$ cat src/rtl/mem_ctrl_pkg.sv
// Shared types and constants for the 4-beat line burst memory controller.
package mem_ctrl_pkg;

   typedef enum logic [1:0] {
      IDLE,
      WAIT,
      BURST,
      DONE
   } mem_ctrl_state_t;

   localparam int BURST_LEN   = 4;
   localparam int BEAT_W      = 2;
   localparam int LINE_OFFSET = 5;

endpackage

$ cat src/rtl/mem_burst_ctrl_if.sv
// Host-side 64-bit burst memory port between the CPU top and the controller.
interface mem_burst_ctrl_if;

   logic        mem_read;
   logic        mem_write;
   logic [31:0] mem_address;
   logic [63:0] mem_wdata;
   logic [63:0] mem_rdata;
   logic        mem_resp;

   modport master (
      output mem_read,
      output mem_write,
      output mem_address,
      output mem_wdata,
      input  mem_rdata,
      input  mem_resp
   );

   modport slave (
      input  mem_read,
      input  mem_write,
      input  mem_address,
      input  mem_wdata,
      output mem_rdata,
      output mem_resp
   );

endinterface

$ cat src/rtl/mem_ctrl_sat_cnt.sv
// 32-bit event counter that sticks at all-ones instead of wrapping.
module mem_ctrl_sat_cnt (
   input  logic        clk,
   input  logic        rst_n,
   input  logic        inc,
   output logic [31:0] count
);

   always_ff @(posedge clk or negedge rst_n) begin
      if (!rst_n) begin
         count <= '0;
      end else if (inc && (count != '1)) begin
         count <= count + 32'd1;
      end
   end

endmodule

$ cat src/rtl/mem_burst_ctrl.sv
// Line burst to 64-bit single-port SRAM controller with programmable latency.
// Define MEM_CTRL_PERF_EN to add saturating read/write/busy counters.
module mem_burst_ctrl
   import mem_ctrl_pkg::*;
#(
   parameter int LATENCY = 10,
   parameter int ADDR_W  = 16
) (
   input  logic              clk,
   input  logic              reset_n,
   mem_burst_ctrl_if.slave   bus,
   output logic              sram_en,
   output logic              sram_we,
   output logic [ADDR_W-1:0] sram_addr,
   output logic [63:0]       sram_wdata,
   input  logic [63:0]       sram_rdata
`ifdef MEM_CTRL_PERF_EN
   ,
   output logic [31:0]       perf_reads,
   output logic [31:0]       perf_writes,
   output logic [31:0]       perf_busy
`endif
);

   localparam int LINE_W = ADDR_W - BEAT_W;
   localparam logic [7:0] LAT_LOAD = 8'(LATENCY - 1);
   localparam logic [BEAT_W-1:0] LAST_BEAT = BEAT_W'(BURST_LEN - 1);

   mem_ctrl_state_t    state;
   mem_ctrl_state_t    state_nx;
   logic               op_wr;
   logic [LINE_W-1:0]  line;
   logic [7:0]         lat_cnt;
   logic [7:0]         lat_nx;
   logic [BEAT_W-1:0]  beat;
   logic [BEAT_W-1:0]  beat_nx;
   logic [BEAT_W-1:0]  beat_inc;
   logic               req;
   logic               accept;
   logic               resp;
   logic [63:0]        rdata;

   assign req      = bus.mem_read | bus.mem_write;
   assign beat_inc = beat + BEAT_W'(1);

   assign bus.mem_resp  = resp;
   assign bus.mem_rdata = rdata;

   always_ff @(posedge clk or negedge reset_n) begin
      if (!reset_n) begin
         state   <= IDLE;
         op_wr   <= 1'b0;
         line    <= '0;
         lat_cnt <= '0;
         beat    <= '0;
      end else begin
         state   <= state_nx;
         lat_cnt <= lat_nx;
         beat    <= beat_nx;
         if (accept) begin
            op_wr <= bus.mem_write;
            line  <= bus.mem_address[LINE_OFFSET +: LINE_W];
            assert (!(bus.mem_read && bus.mem_write))
               else $warning("mem_burst_ctrl: read and write together, write taken");
         end
      end
   end

   always_comb begin
      state_nx   = state;
      lat_nx     = lat_cnt;
      beat_nx    = beat;
      accept     = 1'b0;
      resp       = 1'b0;
      rdata      = '0;
      sram_en    = 1'b0;
      sram_we    = 1'b0;
      sram_addr  = '0;
      sram_wdata = '0;
      unique case (state)
         IDLE: begin
            if (req) begin
               accept   = 1'b1;
               lat_nx   = LAT_LOAD;
               state_nx = WAIT;
            end
         end
         WAIT: begin
            if (lat_cnt == '0) begin
               state_nx = BURST;
               beat_nx  = '0;
               // Read data must already be in flight when beat 0 starts.
               if (!op_wr) begin
                  sram_en   = 1'b1;
                  sram_addr = {line, {BEAT_W{1'b0}}};
               end
            end else begin
               lat_nx = lat_cnt - 8'd1;
            end
         end
         BURST: begin
            resp = 1'b1;
            if (op_wr) begin
               sram_en    = 1'b1;
               sram_we    = 1'b1;
               sram_addr  = {line, beat};
               sram_wdata = bus.mem_wdata;
            end else begin
               rdata = sram_rdata;
               if (beat != LAST_BEAT) begin
                  sram_en   = 1'b1;
                  sram_addr = {line, beat_inc};
               end
            end
            if (beat == LAST_BEAT) begin
               state_nx = DONE;
            end else begin
               beat_nx = beat_inc;
            end
         end
         DONE: begin
            state_nx = IDLE;
         end
         default: begin
            state_nx = IDLE;
         end
      endcase
   end

`ifdef MEM_CTRL_PERF_EN
   mem_ctrl_sat_cnt u_reads (
      .clk   (clk),
      .rst_n (reset_n),
      .inc   (accept & ~bus.mem_write),
      .count (perf_reads)
   );

   mem_ctrl_sat_cnt u_writes (
      .clk   (clk),
      .rst_n (reset_n),
      .inc   (accept & bus.mem_write),
      .count (perf_writes)
   );

   mem_ctrl_sat_cnt u_busy (
      .clk   (clk),
      .rst_n (reset_n),
      .inc   (state != IDLE),
      .count (perf_busy)
   );
`endif

endmodule
$ cat src/flat_wrapper.sv
// flat-port wrapper written by rule: the top's interface ports become plain ports
module mem_burst_ctrl_flat import mem_ctrl_pkg::*;
#(
   parameter int LATENCY = 10,
   parameter int ADDR_W  = 16
)
  (clk, reset_n, sram_en, sram_we, sram_addr, sram_wdata, sram_rdata, bus_mem_read, bus_mem_write, bus_mem_address, bus_mem_wdata, bus_mem_rdata, bus_mem_resp);
  mem_burst_ctrl_if bus_i ();
  input  logic clk;
  input  logic reset_n;
  output logic sram_en;
  output logic sram_we;
  output logic [ADDR_W-1:0] sram_addr;
  output logic [63:0] sram_wdata;
  input  logic [63:0] sram_rdata;
  input wire logic [$bits(bus_i.mem_read)-1:0] bus_mem_read;
  input wire logic [$bits(bus_i.mem_write)-1:0] bus_mem_write;
  input wire logic [$bits(bus_i.mem_address)-1:0] bus_mem_address;
  input wire logic [$bits(bus_i.mem_wdata)-1:0] bus_mem_wdata;
  output wire logic [$bits(bus_i.mem_rdata)-1:0] bus_mem_rdata;
  output wire logic [$bits(bus_i.mem_resp)-1:0] bus_mem_resp;
  assign bus_i.mem_read = bus_mem_read;
  assign bus_i.mem_write = bus_mem_write;
  assign bus_i.mem_address = bus_mem_address;
  assign bus_i.mem_wdata = bus_mem_wdata;
  assign bus_mem_rdata = bus_i.mem_rdata;
  assign bus_mem_resp = bus_i.mem_resp;
  mem_burst_ctrl #(.LATENCY(LATENCY), .ADDR_W(ADDR_W)) u_core (.clk(clk), .reset_n(reset_n), .bus(bus_i), .sram_en(sram_en), .sram_we(sram_we), .sram_addr(sram_addr), .sram_wdata(sram_wdata), .sram_rdata(sram_rdata));
endmodule
$ cat config.mk
export PLATFORM = asap7
export DESIGN_NAME = mem_burst_ctrl_flat
export DESIGN_NICKNAME = d
export VERILOG_FILES = /design/src/rtl/mem_ctrl_pkg.sv /design/src/rtl/mem_burst_ctrl_if.sv /design/src/rtl/mem_ctrl_sat_cnt.sv /design/src/rtl/mem_burst_ctrl.sv /design/src/flat_wrapper.sv
export SDC_FILE = /design/constraint.sdc
export NUM_CORES = 1
export LEC_CHECK = 0
export BUFFER_PORTS_ARGS = -buffer_cell BUFx3_ASAP7_75t_R
export CORE_MARGIN = 1.5
export CORE_UTILIZATION = 36
export CORNER = BC
export DETAILED_ROUTE_END_ITERATION = 10
export HOLD_SLACK_MARGIN = 6.0
export PLACE_DENSITY = 0.82
export SKIP_CTS_REPAIR_TIMING = 1
export SLEW_MARGIN = 15
export SYNTH_ARGS = -nofsm -noshare
export SYNTH_HDL_FRONTEND = slang
export SYNTH_SLANG_ARGS = --single-unit
$ cat constraint.sdc
# times in ps, capacitances in fF
create_clock -name clk -period 246 [get_ports clk]
set_clock_uncertainty 15 [all_clocks]
set_input_delay 12.3 -clock clk [delete_from_list [all_inputs] [get_ports clk]]
set_output_delay 12.3 -clock clk [all_outputs]
set_load 5 [all_outputs]
$ cat asap7_excerpts/config.mk
# From asap7/config.mk (excerpt)
# A value set with ?= is a default, which the design's own settings replace.
export DONT_USE_CELLS          = *x1p*_ASAP7* *xp*_ASAP7*
export DONT_USE_CELLS          += SDF* ICG*
export PLACE_DENSITY ?= 0.60
export MIN_ROUTING_LAYER       ?= M2
export MIN_CLK_ROUTING_LAYER   ?= M4
export MAX_ROUTING_LAYER       ?= M7
$ cat asap7_excerpts/tech.lef
# From asap7/lef/asap7_tech_1x_201209.lef (excerpt)
LAYER M2
  TYPE ROUTING ;
  DIRECTION HORIZONTAL ;
  WIDTH 0.018 ;
  PITCH 0.045 0.036 ;
END M2
LAYER M3
  TYPE ROUTING ;
  DIRECTION VERTICAL ;
  PITCH 0.036 ;
  WIDTH 0.018 ;
END M3
LAYER M4
  TYPE ROUTING ;
  DIRECTION HORIZONTAL ;
  PITCH 0.048 ;
  WIDTH 0.024 ;
END M4
LAYER M5
  TYPE ROUTING ;
  DIRECTION VERTICAL ;
  PITCH 0.048 ;
  WIDTH 0.024 ;
END M5
LAYER M6
  TYPE ROUTING ;
  DIRECTION HORIZONTAL ;
  PITCH 0.064 ;
  WIDTH 0.032 ;
END M6
LAYER M7
  TYPE ROUTING ;
  DIRECTION VERTICAL ;
  PITCH 0.064 ;
  WIDTH 0.032 ;
  TYPE ROUTING ;
  DIRECTION VERTICAL ;
END M7
# From asap7/lef/asap7sc7p5t_28_R_1x_220121a.lef (excerpt)
SITE asap7sc7p5t
  CLASS CORE ;
  SIZE 0.054 BY 0.270 ;
END asap7sc7p5t
$ cat asap7_excerpts/setRC.tcl
# From asap7/setRC.tcl (excerpt)
# kohm/um and fF/um, for estimates until the routed wires are extracted.
set_layer_rc -layer M2 -resistance 4.62311E-02 -capacitance 1.84542E-01
set_layer_rc -layer M3 -resistance 3.63251E-02 -capacitance 1.53955E-01
set_layer_rc -layer M4 -resistance 2.03083E-02 -capacitance 1.89434E-01
set_layer_rc -layer M5 -resistance 1.93005E-02 -capacitance 1.71593E-01
set_layer_rc -layer M6 -resistance 1.18619E-02 -capacitance 1.76146E-01
set_layer_rc -layer M7 -resistance 1.25311E-02 -capacitance 1.47030E-01
set_wire_rc -signal -resistance 3.23151E-02 -capacitance 1.73323E-01
set_wire_rc -clock -resistance 5.13971E-02 -capacitance 1.44549E-01
$ cat asap7_excerpts/cells.lib
/* Parts of the Liberty data used for synthesis and timing (excerpt, values as in the source).
   Cells: for some kinds of gate, the type with the most instances after synthesis of run 1. Some
   cells of the worst setup path after synthesis of run 1 are included. Delay tables are given for
   some arcs of that path, cut to the rows and columns near its slews and loads. Where several
   tables fit an arc's edges, the slowest sets its delay; tables that set no delay on this path are
   left out. Units and nominal conditions, the same in each file, are given once. Other cells,
   attributes and tables are omitted. */
/* asap7/lib/NLDM/asap7sc7p5t_AO_RVT_FF_nldm_211120.lib.gz */
library (asap7sc7p5t_AO_RVT_FF_nldm_211120) {
  delay_model : table_lookup;
  capacitive_load_unit (1,ff);
  leakage_power_unit : "1pW";
  time_unit : "1ps";
  voltage_unit : "1V";
  input_threshold_pct_fall : 50;
  input_threshold_pct_rise : 50;
  nom_temperature : 0;
  nom_voltage : 0.77;
  output_threshold_pct_fall : 50;
  output_threshold_pct_rise : 50;
  slew_lower_threshold_pct_fall : 10;
  slew_lower_threshold_pct_rise : 10;
  slew_upper_threshold_pct_fall : 90;
  slew_upper_threshold_pct_rise : 90;
  operating_conditions (PVT_0P77V_0C) {
    process : 1;
    temperature : 0;
    voltage : 0.77;
  }
  lu_table_template (delay_template_7x7_x1) {
    variable_1 : input_net_transition;
    variable_2 : total_output_net_capacitance;
  }
  cell (AO21x1_ASAP7_75t_R) {
    area : 0.08748;
    leakage_power () {
      value : 82.0151;
    }
    pin (Y) {
      direction : output;
      function : "(A1 * A2) + (B)";
      max_capacitance : 46.08;
    }
    pin (A1) {
      direction : input;
      capacitance : 0.620008;
    }
    pin (A2) {
      direction : input;
      capacitance : 0.634173;
    }
    pin (B) {
      direction : input;
      capacitance : 0.634463;
    }
  }
  cell (AOI22x1_ASAP7_75t_R) {
    area : 0.1458;
    pin (Y) {
      direction : output;
      function : "(!A1 * !B1) + (!A1 * !B2) + (!A2 * !B1) + (!A2 * !B2)";
      max_capacitance : 46.08;
      timing () {
        related_pin : "B1";
        timing_sense : negative_unate;
        timing_type : combinational;
        when : "(!A1 * !A2 * B2)";
        cell_fall (delay_template_7x7_x1) {
          index_1 ("10, 20");
          index_2 ("5.76, 11.52");
          values ( \
            "18.4677, 29.9381", \
            "20.4831, 32.03" \
          );
        }
      }
    }
    pin (A1) {
      direction : input;
      capacitance : 1.19891;
    }
    pin (A2) {
      direction : input;
      capacitance : 1.33496;
    }
    pin (B1) {
      direction : input;
      capacitance : 1.10319;
    }
    pin (B2) {
      direction : input;
      capacitance : 1.24856;
    }
  }
}
/* asap7/lib/NLDM/asap7sc7p5t_INVBUF_RVT_FF_nldm_220122.lib.gz */
library (asap7sc7p5t_INVBUF_RVT_FF_nldm_211120) {
  lu_table_template (delay_template_7x7_x1) {
    variable_1 : input_net_transition;
    variable_2 : total_output_net_capacitance;
  }
  cell (BUFx2_ASAP7_75t_R) {
    area : 0.0729;
    leakage_power () {
      value : 86.9786;
    }
    pin (Y) {
      direction : output;
      function : "A";
      max_capacitance : 92.16;
    }
    pin (A) {
      direction : input;
      capacitance : 0.577042;
    }
  }
  cell (BUFx6f_ASAP7_75t_R) {
    area : 0.1458;
    pin (Y) {
      direction : output;
      function : "A";
      max_capacitance : 184.32;
      timing () {
        related_pin : "A";
        timing_sense : positive_unate;
        timing_type : combinational;
        cell_fall (delay_template_7x7_x1) {
          index_1 ("20, 40, 80");
          index_2 ("5.76, 11.52");
          values ( \
            "18.0847, 20.795", \
            "22.59, 25.426", \
            "28.9333, 31.9833" \
          );
        }
      }
    }
    pin (A) {
      direction : input;
      capacitance : 1.33316;
    }
  }
}
/* asap7/lib/NLDM/asap7sc7p5t_SIMPLE_RVT_FF_nldm_211120.lib.gz */
library (asap7sc7p5t_SIMPLE_RVT_FF_nldm_250407) {
  lu_table_template (delay_template_7x7) {
    variable_1 : input_net_transition;
    variable_2 : total_output_net_capacitance;
  }
  cell (AND3x1_ASAP7_75t_R) {
    area : 0.08748;
    cell_leakage_power : 64.4823;
    leakage_power () {
      value : 64.4823;
    }
    pin (Y) {
      direction : output;
      function : "(A * B * C)";
      max_capacitance : 46.08;
    }
    pin (A) {
      direction : input;
      capacitance : 0.653322;
    }
    pin (B) {
      direction : input;
      capacitance : 0.612447;
    }
    pin (C) {
      direction : input;
      capacitance : 0.645417;
    }
  }
  cell (AND4x2_ASAP7_75t_R) {
    area : 0.11664;
    pin (Y) {
      direction : output;
      function : "(A * B * C * D)";
      max_capacitance : 92.16;
      timing () {
        related_pin : "C";
        timing_sense : positive_unate;
        timing_type : combinational;
        cell_rise (delay_template_7x7) {
          index_1 ("20, 40, 80");
          index_2 ("2.88, 5.76");
          values ( \
            "31.4812, 36.802", \
            "34.1187, 39.4937", \
            "38.3055, 43.7249" \
          );
        }
      }
    }
    pin (A) {
      direction : input;
      capacitance : 0.656848;
    }
    pin (B) {
      direction : input;
      capacitance : 0.613642;
    }
    pin (C) {
      direction : input;
      capacitance : 0.611367;
    }
    pin (D) {
      direction : input;
      capacitance : 0.629098;
    }
  }
  cell (AND5x2_ASAP7_75t_R) {
    area : 0.2916;
    pin (Y) {
      direction : output;
      function : "(A * B * C * D * E)";
      max_capacitance : 368.64;
      timing () {
        related_pin : "D";
        timing_sense : positive_unate;
        timing_type : combinational;
        cell_rise (delay_template_7x7) {
          index_1 ("20, 40");
          index_2 ("5.76, 11.52, 23.04");
          values ( \
            "38.3119, 47.3859, 63.571", \
            "40.7251, 49.857, 66.0272" \
          );
        }
      }
    }
    pin (A) {
      direction : input;
      capacitance : 1.08663;
    }
    pin (B) {
      direction : input;
      capacitance : 1.0386;
    }
    pin (C) {
      direction : input;
      capacitance : 1.07039;
    }
    pin (D) {
      direction : input;
      capacitance : 1.03709;
    }
    pin (E) {
      direction : input;
      capacitance : 1.02537;
    }
  }
  cell (NOR2x1_ASAP7_75t_R) {
    area : 0.08748;
    cell_leakage_power : 45.8729;
    leakage_power () {
      value : 45.8729;
    }
    pin (Y) {
      direction : output;
      function : "(!A * !B)";
      max_capacitance : 46.08;
      timing () {
        related_pin : "B";
        timing_sense : negative_unate;
        timing_type : combinational;
        cell_rise (delay_template_7x7) {
          index_1 ("5, 10, 20");
          index_2 ("2.88, 5.76");
          values ( \
            "11.7201, 19.1487", \
            "13.2457, 20.7021", \
            "16.3684, 23.8618" \
          );
        }
      }
    }
    pin (A) {
      direction : input;
      capacitance : 1.08944;
    }
    pin (B) {
      direction : input;
      capacitance : 1.10419;
    }
  }
}
/* asap7/lib/NLDM/asap7sc7p5t_SEQ_RVT_FF_nldm_220123.lib */
library (asap7sc7p5t_SEQ_RVT_FF_nldm_220123) {
  lu_table_template (delay_template_7x7) {
    variable_1 : input_net_transition;
    variable_2 : total_output_net_capacitance;
  }
  cell (DFFASRHQNx1_ASAP7_75t_R) {
    area : 0.37908;
    leakage_power () {
      value : 190.671;
    }
    pin (QN) {
      direction : output;
      function : "IQN";
      max_capacitance : 46.08;
      timing () {
        related_pin : "CLK";
        timing_sense : non_unate;
        timing_type : rising_edge;
        cell_rise (delay_template_7x7) {
          index_1 ("5, 10, 20");
          index_2 ("2.88, 5.76");
          values ( \
            "46.3054, 55.9834", \
            "47.8334, 57.5094", \
            "50.5411, 60.2201" \
          );
        }
      }
    }
    pin (CLK) {
      direction : input;
      capacitance : 0.503152;
    }
    pin (D) {
      direction : input;
      capacitance : 0.623429;
    }
    pin (RESETN) {
      direction : input;
      capacitance : 0.802909;
    }
    pin (SETN) {
      direction : input;
      capacitance : 1.16446;
    }
    ff (IQN,IQNN) {
      clear : "!SETN";
      clocked_on : "CLK";
      next_state : "!D";
      preset : "!RESETN";
    }
  }
}
== Cells and area after synthesis of run 1, for the excerpt's cell types ==
Cells by type
  AND3x1: count 70, area of all instances 6.124 µm²
  NOR2x1: count 32, area of all instances 2.799 µm²
  DFFASRHQNx1: count 27, area of all instances 10.235 µm²
  BUFx2: count 25, area of all instances 1.822 µm²
  AO21x1: count 19, area of all instances 1.662 µm²
  BUFx6f: count 2, area of all instances 0.292 µm²
  AND5x2: count 1, area of all instances 0.292 µm²
  AOI22x1: count 1, area of all instances 0.146 µm²
  AND4x2: count 1, area of all instances 0.117 µm²
  other types (20): count 116, area of all instances 10.600 µm²
  all cells: count 294, area of all instances 34.088 µm²

== Worst setup path after synthesis of run 1, arc by arc ==
OpenSTA, ideal clock, no wires.
Launch
  path type: register -> output
  launch clock arrival: 0.0 ps
Arc by arc
  DFFASRHQNx1: timing arc CLK to QN, transitions rise to rise, input slew 0.0 ps, load capacitance 3.36 fF, cell delay 46.4 ps, arrival at the output 46.4 ps
  AND5x2: timing arc D to Y, transitions rise to rise, input slew 30.2 ps, load capacitance 5.09 fF, cell delay 38.5 ps, arrival at the output 84.9 ps
  AND4x2: timing arc C to Y, transitions rise to rise, input slew 23.0 ps, load capacitance 3.14 fF, cell delay 32.4 ps, arrival at the output 117.2 ps
  AOI22x1: timing arc B1 to Y, transitions rise to fall, input slew 17.4 ps, load capacitance 6.84 fF, cell delay 22.1 ps, arrival at the output 139.4 ps
  BUFx6f: timing arc A to Y, transitions fall to fall, input slew 41.3 ps, load capacitance 10.60 fF, cell delay 25.2 ps, arrival at the output 164.5 ps
  NOR2x1: timing arc B to Y, transitions fall to rise, input slew 13.5 ps, load capacitance 5.00 fF, cell delay 19.8 ps, arrival at the output 184.4 ps
At the end point
  arrival time: 184.4 ps
  required time: 218.7 ps
  slack: 34.3 ps

==> summary.md, run 1 <==
The first TritonRoute pass finished after 3 iterations. The startpoint identified for the worst register-to-register timing path is u_core.state[0]$_DFFE_PN0P_. Height of the chip: 12.7 µm. STA classifies the critical path endpoint as an output port.

The routed design has 1760 µm of wire. Number of warnings reported in the yosys synthesis log: 1. The run finished, with violations left. The post-CTS clock slew at the launch and capture registers of the worst setup and hold paths is 33 ps, and the count of antenna diodes in the layout is 0.

In this run the tool buffered the top-level ports with 292 buffer cells. Dividing the synthesized area by the synthesized cell count gives 0.116 µm². Number of buffers added by the clock tree synthesis step: 3. For the register share of total power, the log shows 18.0%. In this run the most critical hold path is launched from bus_mem_write.

The number of pins with negative max-slew slack in the final report was 0; the part of the Yosys area used for sequential elements was 30.0%. The slew at the pin closest to its max-slew limit works out to 87.9 ps. For this block, the initial DRC count from the detailed router was 87.

The floorplan die width was 12.7 µm; the combined global-route utilization of all metal layers was 11.3%. The destination of the worst hold path was u_core.state[0]$_DFFE_PN0P_. The run gives 311 as the number of top-level design ports. Total non-filler cell area in the finished layout: 67.9 µm². Ranked by total cell area, the synthesized netlist is headed by DFFASRHQNx1, AND3x1, AND2x2. The run gives 3.7% as the proportion of power drawn by the clock network. Dividing the final minimum period by the clock period gives 102%. In this run the worst hold path is classified as input port to register. The ratio of total power to cell area came out at 28200 mW/mm².

The kind of critical path was register to output port. After detailed routing, the average wire length per cell comes to 2.37 µm. In this run the remaining antenna-violating nets after routing total 0. For the count of endpoints failing hold in the final timing report, the log shows 0.

The placement row count is 35. For this run, asynchronously set or reset flops after synthesis account for 100%. Setup violations remaining at the end of the flow were counted as 15. The logs give 224 ps for the critical path arrival and 29 for the number of distinct library cell variants in the gate-level netlist after synthesis.

In this run the power spent charging and discharging nets is 0.941 mW. Routability-driven placement finished with a final weighted congestion of 0.556. Power comes to 1.91 mW. The final reports fail on setup timing. The post-synth design cell area is 34.1 µm². Setup repair after global routing could not meet its margin everywhere.

The maximum ir drop on the vdd rail was 0.00962 V. In the layout the commonest cells are BUFx3, AND3x1, BUFx2, AND2x2, NOR2x1. The worst setup path is launched from a register.

Counting flops and latches in the post-synthesis netlist gives 27. The largest total area in the synthesized netlist belongs to DFFASRHQNx1. The full die area is 162 µm², and the worst reg-to-reg setup slack is 39 ps. Internal power of the cells: 0.970 mW.

The post-layout worst setup margin is -5.06 ps, and the switching share of power is 49.2%. The tool flagged a number of max-cap violations equal to 0. Buffer cell driving the clock tree root: BUFx2. Compared with the post-synthesis result, the final layout area differs by 99.1%. The net count of the finished layout is 835. The number of vias per cell is 6.11. At the later pin of the worst-skew pair, clock insertion delay measures 38 ps. The highest achievable clock rate came out at 3980 MHz. The first global-routing pass estimated 2310 µm of wire. The run gives 0 as the remaining global-route overflow.

The max-slew headroom at the worst pin is 72.5%. STA puts the critical path data required time at 219 ps. The share of total power dissipated in combinational logic is 78.3%. The H-tree depth was 1; the pin count of the biggest net entering global routing was 66. The worst hold path passes through 5 cells.

TritonCTS built the clock tree. The clock period minus worst slack was 251 ps. In this run the worst path has a maximum fanout of 8. Most common cell after layout, fill and taps aside: BUFx3. The cell count after synthesis was 294; the core area was 91.3 µm². The half-perimeter wire length after detailed placement was 1420 µm. The endpoint identified for the worst register-to-register timing path is u_core.line[0]$_DFFE_PN0P_.

The standby leakage power was 47.1 nW; the total via count in the routed design was 4520. The cell count of the worst reg-to-reg path works out to 5. Fraction of layout cells with a size suffix above 1: 69.3%. The tools report the number of clock sinks as 27. Once placement finished, the instance area stood at 61.4 µm².

The logs give 0 for the number of design rule violations left after detail routing and 3728 for the number of global-route vias before repair. The main flop type after synthesis was DFFASRHQNx1. For this configuration, the core starts out at a cell density of 37.3%.

After synthesis, the largest area contributor takes up 30.0% of total cell area. The clock passes through at most 2 buffers.
## layer usage
layer / vias to the layer above / routed length, µm / GRT usage (%)
M1: 1698 / - / -
M2: 2176 / 520 / 21.4
M3: 472 / 738 / 20.1
M4: 174 / 304 / 8.09
M5: 0 / 191 / 6.62
M6: 0 / 0 / 0
M7: - / 0 / 0
## power groups by stage
stage / clock network [mW] / registers (mW) / logic, mW
6_report: 0.0700 / 0.345 / 1.50
5_1_grt: 0.0750 / 0.349 / 1.55
4_1_cts: 0.0708 / 0.343 / 1.35
3_5_place_dp: 0 / 0.346 / 1.35
3_3_place_gp: 0 / 0.346 / 1.34
2_1_floorplan: 0 / 0.318 / 1.02
## worst max path at each step
stage                                   from            end  slack [ps]  cells after the start
2_1_floorplan  u_core.lat_cnt[3]$_DFFE_PN0P_  sram_addr[10]          34                      5
4_1_cts        u_core.lat_cnt[3]$_DFFE_PN0P_   sram_addr[7]         -21                      6
3_3_place_gp   u_core.lat_cnt[3]$_DFFE_PN0P_  sram_addr[13]          27                      6
5_1_grt        u_core.lat_cnt[3]$_DFFE_PN0P_   sram_addr[6]         -13                      6
6_report       u_core.lat_cnt[3]$_DFFE_PN0P_   sram_addr[7]          -5                      6
3_5_place_dp   u_core.lat_cnt[3]$_DFFE_PN0P_   sram_addr[7]          24                      6
## Yosys cell counts, types with 3 or more instances
master / count
AND2x2: 66
AND3x1: 70
AO21x1: 19
BUFx2: 25
BUFx3: 3
DFFASRHQNx1: 27
INVx1: 12
NOR2x1: 32
OA21x2: 5
OAI21x1: 5
OAI22x1: 3
OR3x1: 5
## logic make-up (layout without fill, tap and decap cells)
kind of cell,Yosys count,after routing,synth area share [%]
and+or+nand+nor,181,181,47.4
AOI/OAI and AO/OA,40,40,12.6
DFF,27,27,30.0
xor gates and xnor gates,2,2,0.941
buffers and inverters,43,393,8.85
other,1,27,0.128
## stage by stage
step                      hold slack [ps]  std cells  util, %  setup slack, ps  setup TNS [ps]
final                                9.18        740     74.3            -5.06           -49.4
after global routing                 7.49        740     74.3            -13.1            -157
after CTS                           -38.5        665     67.5            -21.5            -309
after detailed placement             5.05        661     67.2             24.2               0
after global placement               4.92        661     67.2             26.8               0
after floorplan                     -19.6        320        -             34.3               0
## critical path, cell delays in order (launching register included)
cell and delay (ps):
DFFASRHQNx1 52, AND5x2 36, AND4x2 32, AOI22x1 15
BUFx6f 20, NOR2x1 10, BUFx3 18
## layout make-up
cell class / count / area [µm²]
Timing Repair Buffer: 377 / 32.6
Fill cell: 466 / 23.5
Multi-Input combinational cell: 223 / 21.0
Sequential cell: 27 / 10.2
Tap cell: 70 / 2.04
Tie cell: 27 / 1.18
Inverter: 12 / 0.554
Clock buffer: 4 / 0.292
## state kept, by name, indices dropped and copies added (netlist names)
name / flops
u_core.beat: 2
u_core.lat_cnt: 8
u_core.line: 14
u_core.op_wr: 1
u_core.state: 2
(Power assumes the default switching activity.)
==> inputs of run 2 (changes only) <==
SKIP_CTS_REPAIR_TIMING = default   (was 1)
==> run 2 against run 1 <==
Against the previous run:
- the run still ends with setup timing unresolved
- sequential share of layout area is essentially flat
- worst setup slack gained 4.6 ps
- total power grew 1.3%
- wire length grew 2.8%
- register-to-register slack lost 7 ps
- cell count is the same
- largest cell class unchanged
- largest power group unchanged
==> summary.md, run 2 (same netlist as run 1, synthesis figures left out) <==
The worst hold path belongs to the class input port to async pin. Number of vias per cell: 6.21. The slew at the pin closest to its max-slew limit was 90.8 ps; the internal power of the cells was 0.983 mW. Placement row count: 35. After layout, the worst path uses 100% of the clock period.

For the remaining global-route overflow, the log shows 0. The largest register by flop count is u_core.line. The first detailed-routing pass ran for 2 iterations. The kind of cell with the highest combined delay along the critical path is simple AND/OR/NAND/NOR gates. The post-detailed-route count of antenna-violating nets is 0, and the number of buffers added by the clock tree synthesis step is 3.

Of the total power, the clock network draws 3.7%. The checks that failed: setup timing. Across the run, the number of max-cap violations was 0. Derived from the worst setup path, the maximum achievable clock frequency is 4060 MHz. The routed layout has 4594 vias. The tools report the standby leakage power as 47.3 nW. TritonCTS built the clock tree. The congestion estimate from routability-driven global placement came to 0.556. The library cells used most frequently in the layout, excluding fill and tap cells, are BUFx3, AND3x1, BUFx2, AND2x2, NOR2x1. For the starting utilization of the core area, the log shows 37.3%. At the worst endpoint, the required time is 219 ps. The post-layout worst setup margin came out at -0.424 ps. The overall power after layout was 1.94 mW; the clock period minus worst slack was 246 ps. The cell count of the worst reg-to-reg path is 5. Leaving out fill and tap cells, the most frequent cell in the layout is BUFx3.

The number of pins with negative max-slew slack in the final report is 0, and the switching share of power is 49.2%. The critical path runs through a total of 6 cells. Global routing used 12.5% of the available tracks across all layers.

The register share of total power came out at 17.5%. The height of the chip is 12.7 µm. The largest single stage delay on the critical path is 55 ps. The count of antenna diodes in the layout was 0.

The endpoint class of the critical path was an output port. After filler insertion, the fill cell instance count of the layout stands at 458. Walking the worst path, the cells encountered are AND5x2 > AND4x2 > AOI22x1 > BUFx6f > NOR2x1 > BUFx3. Clock tree synthesis found a total of 27 sinks. For the H-tree depth, the log shows 1. Cells with a size suffix above 1 make up 69.4% of the layout. The run finished, with violations left. The die is 12.7 µm wide. Summed over all nets, the switching power comes to 0.953 mW. The critical path is of the register to output port type.

For the combinational share of power, the log shows 78.8%. The buffer cell driving the clock tree root is BUFx2. For this run, design rule violations remaining after detail routing come to 0. 311 I/O pins were placed. After legalization and detailed placement, the total HPWL measured 1420 µm. From synthesis to final layout, the design area changed by 99.7%.

Setup repair after global routing could not meet its margin everywhere. The number of global-route vias before repair is 4189. Wires add up to 1800 µm.

For the net total in the final layout, the log shows 835. The number of flip-flops under the largest register name was 14; the ratio of total power to cell area was 28400 mW/mm². In the final layout, the registers with the most flip-flops are u_core.line x14, u_core.lat_cnt x8. The insertion delay of the later-clocked pin in the worst-skew pair is 39 ps, and the wire length of the first global-routing pass is 2560 µm. The core area was 91.3 µm². The buffering stage count on the worst path with inverters included was 2.

VDD sags by at most 0.00940 V. In this run the deepest clock path goes through 2 buffers. The maximum net fanout on the critical path works out to 8. The highest-delay cell along the critical path is DFFASRHQNx1. The tools report the number of violations reported at the end of detailed-routing iteration 0 as 108.

The die covers 162 µm². The post-CTS clock slew at the launch and capture registers of the worst setup and hold paths was 36 ps; the detail-routed net length per standard cell was 2.44 µm. The tools report the max-slew headroom at the worst pin as 71.6%. The tools report the worst hold slack as 10.8 ps.

Count of endpoints failing hold in the final timing report: 0. The critical path arrival is 219 ps, and the number of I/O port buffers is 292. Setup violations remaining at the end of the flow were counted as 3.

The nature of the critical path startpoint was a register. The tools report the pin count of the biggest net entering global routing as 66.
-- run 2: cell types whose count changed in the layout (fill, tap and decap cells not counted), sizes merged --
cell and delta:
BUF -1, AND2 +1
-- run 2: cell type report --
class	instances	area (µm²)	share of cell area [%]
tie cells	27	1.18	1.73
inverters	12	0.554	0.814
clock buffers	4	0.292	0.428
flip-flops and latches	27	10.2	15.0
repair buffers	376	32.6	47.8
well taps	70	2.04	3.00
multi-input cells	224	21.2	31.1
-- run 2: worst reg2reg max path, delay by kind of cell (launching register included) --
family	cells	stage delay, ps
and+or+nand+nor	1	29
DFF	1	55
AOI/OAI and AO/OA	3	86
buffers and inverters	1	18
-- run 2: timing repair --
action	in CTS	in global routing
pin swaps	1	2
gates resized for setup	3	18
setup endpoints to repair	16	89
gates cloned	0	2
hold buffers	64	0
endpoints found under the hold margin	45	0
setup buffers	5	4
-- run 2: worst paths after layout --
check | start | endpoint | slack, ps
worst max-delay path | u_core.lat_cnt[1]$_DFFE_PN0P_ | sram_addr[13] | -0.4
worst min-delay path | reset_n | u_core.line[0]$_DFFE_PN0P_ | 11
worst max register to register | u_core.lat_cnt[1]$_DFFE_PN0P_ | u_core.lat_cnt[2]$_DFFE_PN0P_ | 32
worst min register to register | u_core.lat_cnt[4]$_DFFE_PN0P_ | u_core.lat_cnt[4]$_DFFE_PN0P_ | 26
max in group asynchronous | reset_n | u_core.state[0]$_DFFE_PN0P_ | 179
min in group clk | bus_mem_write | u_core.lat_cnt[7]$_DFFE_PN0P_ | 11
-- run 2: layer usage --
metal  global-route usage, %  up-vias  wire [µm]
M3                      24.4      482        785
M2                      22.9     2237        527
M1                         -     1699          -
M5                      6.20        0        189
M4                      8.00      176        302
M6                         0        0          0
M7                         0        -          0
-- run 2: power groups by stage --
stage	Sequential, mW	Clock [mW]	Combinational [mW]
after detailed placement	0.346	0	1.35
after CTS	0.337	0.0708	1.45
final	0.338	0.0715	1.53
after floorplan	0.318	0	1.02
after global placement	0.346	0	1.34
after global routing	0.342	0.0755	1.57
-- run 2: through the flow --
step	utilization [%]	instance area (µm²)	std cells	TNS (ps)	setup slack (ps)
final	74.5	68.1	740	-0.776	-0.424
after floorplan	-	35.2	320	0	34.3
after global placement	67.2	61.4	661	0	26.8
after CTS	73.2	66.8	734	0	1.62
after detailed placement	67.2	61.4	661	0	24.2
after global routing	74.5	68.1	740	-37.3	-4.59
==> inputs of run 3 (changes only) <==
CORE_UTILIZATION = 35   (was 36)
PLACE_DENSITY = 0.8   (was 0.82)
clock period = 270 ps   (was 246 ps; I/O delays follow)
==> run 3 against run 2 <==
Against the previous run:
- the run now ends clean
- sequential power decreased by 7.7%
- global-route usage decreased by 0.38 points
- die area increased by 2.2%
- clock power decreased by 9.0%
- combinational power decreased by 13%
- utilization decreased by 4.6 points
- register-to-register slack improved by 16 ps
- critical path type unchanged
- critical endpoint is now sram_addr[10]
- highest routed layer unchanged
==> summary.md, run 3 (same netlist as run 1, synthesis figures left out) <==
The run finished with clean final reports. Input and output buffers added on the ports amount to 292. At the end of routability-driven placement, the weighted congestion stood at 0.586. The count of antenna diodes in the layout was 0; the number of setup violations in the final report was 0.

For this run, the total global-route usage over all layers was measured as 12.1%. u_core.line holds more flip-flops than any other register. The net count of the finished layout is 828.

In the routed layout, each cell is associated on average with a via count of 6.11. The worst setup path is of the register to output port kind. The number of pins with negative max-slew slack in the final report was 0. The worst hold path belongs to the class input port to register. The count of max-cap constraint violations was 0. The part of the cycle the worst path needs works out to 97.9%. STA classifies the critical path startpoint as a register. The endpoint class of the critical path is an output port.

The register with the most flip-flops in the layout has 14 of them. Across the VDD grid, the largest voltage drop is 0.00675 V. The register area is 10.2 µm², and the full die area is 166 µm². The pin count of the biggest net entering global routing is 67. CTS saw 27 sinks.

For the count of endpoints failing hold in the final timing report, the log shows 0. Count of placed standard cells in the final layout, fillers left out: 735. Data arrives at the worst endpoint at 236 ps. At the later pin of the worst-skew pair, clock insertion delay measures 38 ps.

The tools report the placement row count as 36. Setup repair after global routing could not meet its margin everywhere. In the final layout, the share of cells above drive strength 1 is 68.2%. The post-detailed-route count of antenna-violating nets was 0. 311 I/O pins were placed. Measured along the x axis, the die boundary spans 12.9 µm.

Static timing analysis puts the maximum clock frequency at 3780 MHz. The clock passes through at most 2 buffers. Power spread over the standard cell area amounts to 25600 mW/mm². Counting tap cells, the placed design contains a total of 659 instances. In the final layout, the registers with the most flip-flops are u_core.line x14, u_core.lat_cnt x8.

The buffer cell driving the clock tree root is BUFx2. Before CTS, the worst setup slack after placement is 29.4 ps. The routed design has 1780 µm of wire. Dividing the detail-routed wire length by the instance count gives 2.42 µm. The slew at the pin closest to its max-slew limit is 87.1 ps, and the number of global-route vias before repair is 4053. For this block, wires on M2 add up to 514 µm.

In the layout the commonest cells are BUFx3, AND3x1, BUFx2, AND2x2, NOR2x1. Once the floorplan was initialized, standard cells occupied 35.7% of the core. After legalization and detailed placement, the total HPWL measured 1450 µm.

The H-tree depth is 1. After filler insertion, the fill cell instance count of the layout stands at 450. TritonCTS built the clock tree.

The run gives 401 µm as the wire length on M4. Height of the chip: 12.9 µm. The tools report the total iterations of the first detailed-routing run as 2. For this design the static power due to leakage is 45.8 nW.

The routed design uses 690 µm of M3 wire. The area growth from synthesis to final layout was 95.9%; the post-layout worst setup margin was 5.75 ps. On the final layout, the worst hold slack is 9.55 ps. After layout, the design draws a total of 1.71 mW. The tools report the number of buffers added by the clock tree synthesis step as 3.

In this run, post-CTS repair resized a total of 0 instances. In the routed design, unresolved DRC markers number 0. In this run the worst path has a maximum fanout of 13.

The total overflow left after global routing is 0. The multi-input combinational cells in the finished layout cover a total of 20.8 µm². The most common cell after layout, fill and taps aside is BUFx3.

Clock-pin slew was measured on the worst setup and hold paths at 33 ps. For the finished layout, the period the worst path requires is 264 ps. The required time reported for the critical path endpoint is 242 ps, and the max-slew headroom at the worst pin is 72.8%. The core area came out at 95.5 µm². The first global-routing pass estimated 2490 µm of wire. The detailed router placed 4490 vias in this run. The detailed router finished its first iteration with 112 violations.
run 3: cell count changes in the layout (fill, tap and decap cells not counted), sizes merged:
cell,before,now
BUF,380,374
AND2,68,67
run 3: what timing repair did:
item / in CTS / in global routing
gates cloned: 0 / 0
hold buffers: 64 / 0
setup buffers: 2 / 6
endpoints found under the hold margin: 44 / 0
setup endpoints to repair: 15 / 24
pin swaps: 0 / 1
run 3: routing by layer:
layer | up-vias | part of all wire (%) | track usage (%)
M1 | 1684 | - | -
M2 | 2167 | 29 | 22.3
M3 | 485 | 39 | 21.2
M4 | 154 | 23 | 11.6
M5 | 0 | 9.5 | 5.20
M6 | 0 | 0 | 0
M7 | - | 0 | 0
run 3: cell type report:
cell class,count,area share [%]
timing repair buffer,370,47.4
inverter,12,0.786
sequential,27,15.3
tap,72,3.14
multi-input combinational,223,31.1
clock buffer,4,0.437
tie,27,1.77
run 3: final timing paths:
check / start / end / slack [ps] / depth (start not counted)
hold / removal: bus_mem_write / u_core.state[0]$_DFFE_PN0P_ / 10 / 5
min in group asynchronous: reset_n / u_core.line[11]$_DFFE_PN0P_ / 17 / 5
setup reg to reg: u_core.state[0]$_DFFE_PN0P_ / u_core.line[11]$_DFFE_PN0P_ / 48 / 6
max in group asynchronous: reset_n / u_core.line[7]$_DFFE_PN0P_ / 204 / 5
hold reg to reg: u_core.lat_cnt[4]$_DFFE_PN0P_ / u_core.lat_cnt[4]$_DFFE_PN0P_ / 26 / 1
setup / recovery: u_core.lat_cnt[0]$_DFFE_PN0P_ / sram_addr[10] / 6 / 6
run 3: through the flow:
step	util, %	cell area [µm²]	TNS, ps
3_5_place_dp	63.9	61.1	0
2_1_floorplan	-	35.2	0
6_report	69.9	66.8	0
3_3_place_gp	63.9	61.1	0
4_1_cts	69.4	66.3	0
5_1_grt	69.9	66.8	-1.76
run 3: where the power goes:
| group | switching [mW] | total (mW) | leakage (nW) | internal, mW |
|---|---|---|---|---|
| Combinational | 0.726 | 1.33 | 42.5 | 0.604 |
| Clock | 0.0451 | 0.0651 | 0.174 | 0.0200 |
| Sequential | 0.0769 | 0.312 | 3.07 | 0.235 |
| Total | 0.848 | 1.71 | 45.8 | 0.859 |
run 3: worst max-delay path, stage by stage (launching register included):
cell and delay, ps:
DFFASRHQNx1 60, AND5x2 34, AND4x2 32, AOI22x1 14, BUFx6f 23, NOR2x1 11
BUFx3 18
